$ cat src/rtl/vaddubm_seq_if.sv
// Handshake and data bus for the sequential byte-lane vector adder.
// The slave modport is the unit's view and the master modport is the requester/consumer view.
// When VADDUBM_SAT_EN is defined, the bus also carries sat_mode (request side) and vsat (status side).
interface vaddubm_seq_if #(
    parameter int LANES  = 4,
    parameter int LANE_W = 8
);
    logic                    in_valid;
    logic                    in_ready;
    logic [LANES*LANE_W-1:0] vra;
    logic [LANES*LANE_W-1:0] vrb;
    logic                    out_valid;
    logic                    out_ready;
    logic [LANES*LANE_W-1:0] vrt;
    logic [LANES-1:0]        vcarry;
`ifdef VADDUBM_SAT_EN
    logic                    sat_mode;
    logic                    vsat;
`endif

    modport slave (
        input  in_valid, vra, vrb, out_ready,
        output in_ready, out_valid, vrt, vcarry
`ifdef VADDUBM_SAT_EN
        , input sat_mode, output vsat
`endif
    );

    modport master (
        output in_valid, vra, vrb, out_ready,
        input  in_ready, out_valid, vrt, vcarry
`ifdef VADDUBM_SAT_EN
        , output sat_mode, input vsat
`endif
    );
endinterface

$ cat src/rtl/vaddubm_seq.sv
// Sequential vector add unsigned byte modulo unit.
// The unit adds one LANE_W-bit lane per clock, starting at lane 0.
// It reports per-lane wrapped sums on vrt and per-lane carry-outs on vcarry.
// Optional macro VADDUBM_SAT_EN adds a captured sat_mode input and a sticky vsat flag.
// With saturation enabled, lanes that overflow write all-ones.
module vaddubm_seq #(
    parameter int LANES  = 4,
    parameter int LANE_W = 8
) (
    input  logic          clk,
    input  logic          rst_n,
    vaddubm_seq_if.slave  bus
);
    localparam int VEC_W = LANES * LANE_W;
    localparam int CNT_W = (LANES > 1) ? $clog2(LANES) : 1;
    localparam logic [CNT_W-1:0] LAST_LANE = CNT_W'(LANES - 1);

    typedef enum logic [1:0] {
        IDLE,
        BUSY,
        DONE
    } state_t;

    state_t               state;
    logic [CNT_W-1:0]     lane_cnt;
    logic [VEC_W-1:0]     opa;
    logic [VEC_W-1:0]     opb;
    logic                 in_ready_q;
    logic                 out_valid_q;
    logic [VEC_W-1:0]     vrt_q;
    logic [LANES-1:0]     vcarry_q;

    logic [LANE_W-1:0]    lane_a;
    logic [LANE_W-1:0]    lane_b;
    logic [LANE_W:0]      lane_sum;
    logic [LANE_W-1:0]    lane_res;
    int                   lane_base;

`ifdef VADDUBM_SAT_EN
    logic                 sat_q;
    logic                 vsat_q;
`endif

    // Select the lane being processed this cycle and form its sum (with saturation when enabled).
    always_comb begin
        // NOTE: every always_comb output gets a default first so no path can infer a latch.
        lane_base = int'(lane_cnt) * LANE_W;
        lane_a    = opa[lane_base +: LANE_W];
        lane_b    = opb[lane_base +: LANE_W];
        lane_sum  = {1'b0, lane_a} + {1'b0, lane_b};
        lane_res  = lane_sum[LANE_W-1:0];
`ifdef VADDUBM_SAT_EN
        if (sat_q && lane_sum[LANE_W]) begin
            lane_res = '1;
        end
`endif
    end

    // Operand capture at accept.
    // These registers are always overwritten before they are read, so they carry no reset.
    always_ff @(posedge clk) begin
        // NOTE: pure datapath storage that is loaded before use needs no reset; leaving it out keeps the reset net small.
        if (state == IDLE && bus.in_valid) begin
            opa   <= bus.vra;
            opb   <= bus.vrb;
`ifdef VADDUBM_SAT_EN
            sat_q <= bus.sat_mode;
`endif
        end
    end

    // Control FSM with registered handshake outputs and lane-by-lane result accumulation.
    always_ff @(posedge clk) begin
        // NOTE: sequential state uses non-blocking assignments so every register samples pre-edge values.
        if (!rst_n) begin
            state       <= IDLE;
            lane_cnt    <= '0;
            in_ready_q  <= 1'b1;
            out_valid_q <= 1'b0;
            vrt_q       <= '0;
            vcarry_q    <= '0;
`ifdef VADDUBM_SAT_EN
            vsat_q      <= 1'b0;
`endif
        end else begin
            case (state)
                IDLE: begin
                    if (bus.in_valid) begin
                        vrt_q      <= '0;
                        vcarry_q   <= '0;
                        lane_cnt   <= '0;
                        in_ready_q <= 1'b0;
                        state      <= BUSY;
                    end
                end
                BUSY: begin
                    vrt_q[lane_base +: LANE_W] <= lane_res;
                    vcarry_q[lane_cnt]         <= lane_sum[LANE_W];
                    lane_cnt                   <= lane_cnt + 1'b1;
`ifdef VADDUBM_SAT_EN
                    if (sat_q && lane_sum[LANE_W]) begin
                        vsat_q <= 1'b1;
                    end
`endif
                    if (lane_cnt == LAST_LANE) begin
                        out_valid_q <= 1'b1;
                        state       <= DONE;
                    end
                end
                DONE: begin
                    if (bus.out_ready) begin
                        out_valid_q <= 1'b0;
                        in_ready_q  <= 1'b1;
                        state       <= IDLE;
                    end
                end
                default: begin
                    state       <= IDLE;
                    in_ready_q  <= 1'b1;
                    out_valid_q <= 1'b0;
                end
            endcase
        end
    end

    assign bus.in_ready  = in_ready_q;
    assign bus.out_valid = out_valid_q;
    assign bus.vrt       = vrt_q;
    assign bus.vcarry    = vcarry_q;
`ifdef VADDUBM_SAT_EN
    assign bus.vsat      = vsat_q;
`endif

endmodule

$ cat src/flat_wrapper.sv
// flat-port wrapper written by rule: the top's interface ports become plain ports
module vaddubm_seq_flat 
#(
    parameter int LANES  = 4,
    parameter int LANE_W = 8
)
  (clk, rst_n, bus_in_valid, bus_vra, bus_vrb, bus_out_ready, bus_in_ready, bus_out_valid, bus_vrt, bus_vcarry);
  vaddubm_seq_if #(.LANES(LANES), .LANE_W(LANE_W)) bus_i ();
  input  logic clk;
  input  logic rst_n;
  input wire logic [$bits(bus_i.in_valid)-1:0] bus_in_valid;
  input wire logic [$bits(bus_i.vra)-1:0] bus_vra;
  input wire logic [$bits(bus_i.vrb)-1:0] bus_vrb;
  input wire logic [$bits(bus_i.out_ready)-1:0] bus_out_ready;
  output wire logic [$bits(bus_i.in_ready)-1:0] bus_in_ready;
  output wire logic [$bits(bus_i.out_valid)-1:0] bus_out_valid;
  output wire logic [$bits(bus_i.vrt)-1:0] bus_vrt;
  output wire logic [$bits(bus_i.vcarry)-1:0] bus_vcarry;
  assign bus_i.in_valid = bus_in_valid;
  assign bus_i.vra = bus_vra;
  assign bus_i.vrb = bus_vrb;
  assign bus_i.out_ready = bus_out_ready;
  assign bus_in_ready = bus_i.in_ready;
  assign bus_out_valid = bus_i.out_valid;
  assign bus_vrt = bus_i.vrt;
  assign bus_vcarry = bus_i.vcarry;
  vaddubm_seq #(.LANES(LANES), .LANE_W(LANE_W)) u_core (.clk(clk), .rst_n(rst_n), .bus(bus_i));
endmodule
$ cat config.mk
export PLATFORM = asap7
export DESIGN_NAME = vaddubm_seq_flat
export DESIGN_NICKNAME = d
export VERILOG_FILES = /design/src/rtl/vaddubm_seq_if.sv /design/src/rtl/vaddubm_seq.sv /design/src/flat_wrapper.sv
export SDC_FILE = /design/constraint.sdc
export NUM_CORES = 1
export LEC_CHECK = 0
export BUFFER_PORTS_ARGS = -buffer_cell BUFx4_ASAP7_75t_R
export CAP_MARGIN = 20
export CORE_MARGIN = 1
export CORE_UTILIZATION = 51
export CORNER = BC
export DETAILED_ROUTE_END_ITERATION = 8
export GPL_ROUTABILITY_DRIVEN = 0
export PLACE_DENSITY = 0.75
export SLEW_MARGIN = 20
export SYNTH_ARGS = -nofsm -noshare
export SYNTH_HDL_FRONTEND = slang
export SYNTH_SLANG_ARGS = --single-unit
$ cat constraint.sdc
# times in ps, capacitances in fF
create_clock -name clk -period 265 [get_ports clk]
set_clock_uncertainty 20 [all_clocks]
set_input_delay 13.25 -clock clk [delete_from_list [all_inputs] [get_ports clk]]
set_output_delay 13.25 -clock clk [all_outputs]
set_load 0.5 [all_outputs]
# --- Word-level counts from Yosys, hierarchy flattened ---
# Cells that the tools add are included.
word_totals:
  input_bits: 68
  register_bits: 106
  elab_cells: 53
  out_inout_bits: 38
classes:
  n_shift: 4
  n_addsub: 3
  magnitude_cmp: 2
  bitwise_logic: 2
  eq_ne: 6
  n_reduce_logical: 8
  muxes: 20
ops:
  columns: ["cell", "n"]
  rows:
  - ["32-bit case mux with 2 select lines", 1]
  - ["32-bit by 6-bit indexed part select with 8-bit output", 2]
  - ["5-bit negation with 33-bit output", 1]
  - ["8-bit by 33-bit variable shift with 32-bit output (first input constant)", 1]
  - ["8-bit by 33-bit indexed part select with 32-bit output", 1]
  - ["32-bit bitwise mux", 1]
  - ["32-bit two-way mux", 1]
  - ["8-bit by 8-bit adder with 9-bit output", 1]
  - ["3-bit AND reduction", 3]
  - ["2-bit two-way mux", 4]
  - ["4-bit case mux with 2 select lines", 1]
  - ["1-bit case mux with 3 select lines", 2]
  - ["2-bit case mux with 3 select lines", 1]
  - ["1-bit two-way mux", 5]
  - ["4-bit bitwise mux", 1]
  - ["2-bit == test (second input constant)", 2]
  - ["4-bit two-way mux", 1]
  - ["2-bit inequality test (second input constant)", 2]
  - ["2-bit case mux with 2 select lines", 1]
  - ["2-bit by 3-bit < comparator with 1-bit output (second input constant)", 1]
  - ["2-bit by 1-bit adder with 2-bit output (second input constant)", 1]
  - ["1-bit demux with 2-bit select", 1]
  - ["2-bit by 1-bit == test with 1-bit output (second input constant)", 1]
  - ["2-bit by 1-bit >= comparator with 1-bit output (second input constant)", 1]
  - ["6 further kinds", 8]

# --- Logic depth before layout (Yosys ltp) ---
logic_depth:
  depth_word: 6
  depth_mapped: 12

# --- Worst setup path after synthesis ---
# No wires, ideal clock.
synth_path:
  path_type: "register -> register"
  start: "register u_core.lane_cnt[0]"
  end: "register u_core.vrt_q[4], in the netlist u_core.bus.vrt[4]"
  synth_period_minus_slack_ps: 285.1
  path_stages_with_launch: 12
  n_path_buf: 2
  setup_ps: 15.0
  arrival_time_ps: 250.1
  path_slack_ps: -20.1
  path_cell_list: "DFFHQNx1 > BUFx12f > BUFx12f > OA211x2 > AO21x2 > FAx1 > INVx1 > MAJx2 > MAJx2 > XNOR2x2 > OAI21x1 > AND2x2"
synth_between:
  elab_chain_len: 5
  word_cells_on_any_way: 8
  cone_classes: "add/sub: 2; shift: 4; mux: 2"
synth_rtl:
  columns: ["item", "line_no", "text"]
  rows:
  - ["from (decl)", "vaddubm_seq.sv:25", "logic [CNT_W-1:0] lane_cnt;"]
  - ["from (signal assigned)", "vaddubm_seq.sv:99", "lane_cnt <= lane_cnt + 1'b1;"]
  - ["32-bit by 6-bit indexed part select with 8-bit output, on equally long branches", "vaddubm_seq.sv:48, vaddubm_seq.sv:49", null]
  - ["8-bit by 8-bit adder with 9-bit output", "vaddubm_seq.sv:50", "lane_sum = {1'b0, lane_a} + {1'b0, lane_b};"]
  - ["8-bit by 33-bit indexed part select with 32-bit output", "vaddubm_seq.sv:97", "vrt_q[lane_base +: LANE_W] <= lane_res;"]
  - ["32-bit bitwise mux *", "vaddubm_seq.sv:97", null]
  - ["32-bit case mux with 2 select lines *", "vaddubm_seq.sv:86", "case (state)"]
  - ["to (signal, indexed assignment)", "vaddubm_seq.sv:97", null]
  - ["to (decl)", "vaddubm_seq.sv:30", "logic [VEC_W-1:0] vrt_q;"]
# Every way passes the cells marked *; elsewhere a longest branch is shown, timed or not.
# A chain may end at the register's enable or synchronous reset.

# --- Final worst setup path ---
layout_path:
  start: "register u_core.lane_cnt[0]"
  end: "register u_core.vrt_q[23], in the netlist u_core.bus.vrt[23]"
# Same word-level chain as after synthesis.

==> impl_metrics.csv <==
group,metric,value,unit
status,status,"finished with violations",
status,violations,"negative setup slack",
detailed_routing,final_antenna_net_count,0,
cells_and_area,utilization,75.0,%
floorplanning,die_width,14.3,um
detailed_routing,avgRoutedWirePerCell,1.80,um
clock_tree,clock_path_buffers,2,
logic_synthesis,synth_area_leaders,"DFFHQNx1, AO21x1, AND2x2",
grt,grt_first_pass_wirelength,2820,um
sta,fmax,3.48,GHz
worst_hold_path,hold_class,"in2reg",
sta,hold_viol,0,
logic_synthesis,synth_warnings,1,
sta,rsz0062_at_grt,"true",
sta,drv_slew,0,
cells_and_area,area_growth,44.9,%
floorplanning,ios,106,
worst_hold_path,hold_path_depth,6,
place,hpwl,1160,um
logic_synthesis,synthAdderAreaFrac,1.46,%
clock_tree,cts_tree,"done",
logic_synthesis,synth_area,76.7,um2
place,placedCellCount,820,
floorplanning,start_util,51.8,%
detailed_routing,totalWireLength,1950,um
logic_synthesis,syn_nets,692,
worst_setup_path,cp.arrival,315,ps
cells_and_area,layout-drive-gt1-share,55.2,%
cells_and_area,multi_input_area,38.5,um2
detailed_routing,vias,6817,
worst_setup_path,cp.required,293,ps
clock_tree,cts_buffers,9,
cells_and_area,final_nets,1056,
clock_tree,clk_latency,50,ps
logic_synthesis,synth_xor_area_share,2.30,%
sta,worst_slack,-22.1,ps
place,dpl_cell_area,90.7,um2
clock_tree,cts.sinks,106,
worst_setup_path,worst-setup-path-type,"reg2reg",
sta,fin_crit_sh,108,%
logic_synthesis,synth_cell_types,34,
clock_tree,path_clk_slew,23,ps
power,ir_worst_vdd,4.23,mV
cells_and_area,postLayoutCellArea,111,um2
sta,finalCriticalPeriod,287,ps
logic_synthesis,syn_inst,623,
place,place_ws,-25.8,ps
detailed_routing,drt_iter0_markers,130,
power,p_per_area,15700,mW/mm2
floorplanning,rows,45,
logic_synthesis,synth_comb_area_leader,"simple AND/OR/NAND/NOR gates",
sta,hold_slack,3.51,ps
sta,setup_viol,24,
place,port_buffers,105,
sta,slew_headroom,75.6,%
cells_and_area,nFillCells,669,
logic_synthesis,synth-simple-area-share,25.2,%
detailed_routing,viasPerCell,6.30,
cells_and_area,n_antenna_cell,0,
grt,grt_pass1_vias,6271,
logic_synthesis,ys_seq_elements,106,
cells_and_area,final_common_cell,"BUFx2",
floorplanning,die_height,14.3,um
clock_tree,htreeDepth,3,
flow_run,cap_violations,0,
grt,grt_max_degree,67,
floorplanning,die_area,204,um2
detailed_routing,dr.pass1.iters,4,
clock_tree,root_buffer,"BUFx4",
floorplanning,core_region_area,148,um2
cells_and_area,regArea,30.9,um2
grt,grt_overflow,0,
power,p_leak,0.0737,uW
logic_synthesis,yosysTopAreaCellShare,40.3,%
worst_setup_path,reg2regPathDepth,9,
worst_setup_path,end_kind,"register",
logic_synthesis,synth_area_leader_cell,"DFFHQNx1",
logic_synthesis,seq_area_frac_synth,40.3,%
detailed_routing,drcViolationCount,0,
logic_synthesis,syn-mean-instance-area,0.123,um2
worst_setup_path,crit_fanout,10,
sta,worst_pin_slew,78.1,ps
cells_and_area,final_cell_mix,"BUFx2, BUFx4, DFFHQNx1, INVx1, AO21x1",
grt,grt_use_total,10.4,%
logic_synthesis,synth_compound_area_share,20.9,%
worst_setup_path,crit_path_start_kind,"register",
cells_and_area,final_cells,1082,
## registers in the layout, indices dropped and copies added, names as in the netlist
register	flops
u_core.state	2
u_core.bus.vcarry	4
u_core.bus.in_ready	1
u_core.opb	32
u_core.opa	32
u_core.bus.vrt	32
u_core.lane_cnt	2
u_core.bus.out_valid	1
## area by class of cell
cell class	count	share of cell area [%]
well taps	90	2.36
clock inverters	2	0.184
flip-flops and latches	106	27.8
inverters	86	3.40
multi-input cells	389	34.6
clock buffers	14	1.48
repair buffers	395	30.2
## critical path: stages (launching register included)
cell and delay, ps:
DFFHQNx2 48, BUFx6f 19, BUFx2 24, OA211x2 30, OR4x1 30, MAJx2 23, AND3x1 13, AO221x2 34
AND4x1 18, OR3x2 23
## cell usage after synthesis (all sizes together)
cell type and n:
AND3 15, AO21 96, XOR2 5, OR2 3, MAJ 7, AOI21 2
OA22 1, OAI21 6, AND4 27, AND2 66, OA211 16, DFFHQN 106
OAI22 7, INV 86, OR4 1, AO221 1, AO32 8, FA 1
OA21 10, NAND2 27, XNOR2 6, NOR2 50, AO211 4, OR3 27
BUF 42, AO31 2, AOI22 1
## through the flow
stage          setup TNS [ps]  total power [uW]
6_report                 -403              1740
5_1_grt                  -504              1780
4_1_cts                  -352              1700
3_5_place_dp             -537              1280
3_3_place_gp             -447              1270
2_1_floorplan            -237              1150
## power by group
group	internal (uW)	leakage, uW	total (uW)	switching, uW
clock network	157	0.00148	359	202
registers	687	0.0169	730	42.8
logic	370	0.0554	651	281
total	1210	0.0737	1740	526
## repair_timing
action | 4_1_cts | 5_1_grt
hold buffers | 171 | 68
setup endpoints to repair | 32 | 28
pin swaps | 9 | 5
cloned | 2 | 0
resized for setup | 13 | 6
hold endpoints to repair | 94 | 73
setup buffers | 6 | 1
## cell families after synthesis
family,Yosys count
buf+inv,128
flops,106
simple gates,216
xor+xnor,11
fa+ha+maj,8
compound gates,154
## metal layers
layer | routed length [um] | vias to the layer above | track usage, %
M7 | 0 | - | 0
M6 | 0 | 0 | 0
M5 | 82 | 0 | 3.63
M4 | 136 | 82 | 2.70
M3 | 1050 | 383 | 22.1
M2 | 689 | 3574 | 22.1
M1 | - | 2778 | -
## final timing paths
| check | end | from | slack, ps |
|---|---|---|---|
| setup / recovery | u_core.bus.vrt[23] | u_core.lane_cnt[0] | -22 |
| hold / removal | u_core.state[1] | bus_out_ready | 4 |
| setup reg to reg | u_core.bus.vrt[23] | u_core.lane_cnt[0] | -22 |
| hold reg to reg | u_core.opb[29] | u_core.opb[29] | 26 |
(Power assumes the default switching activity.)
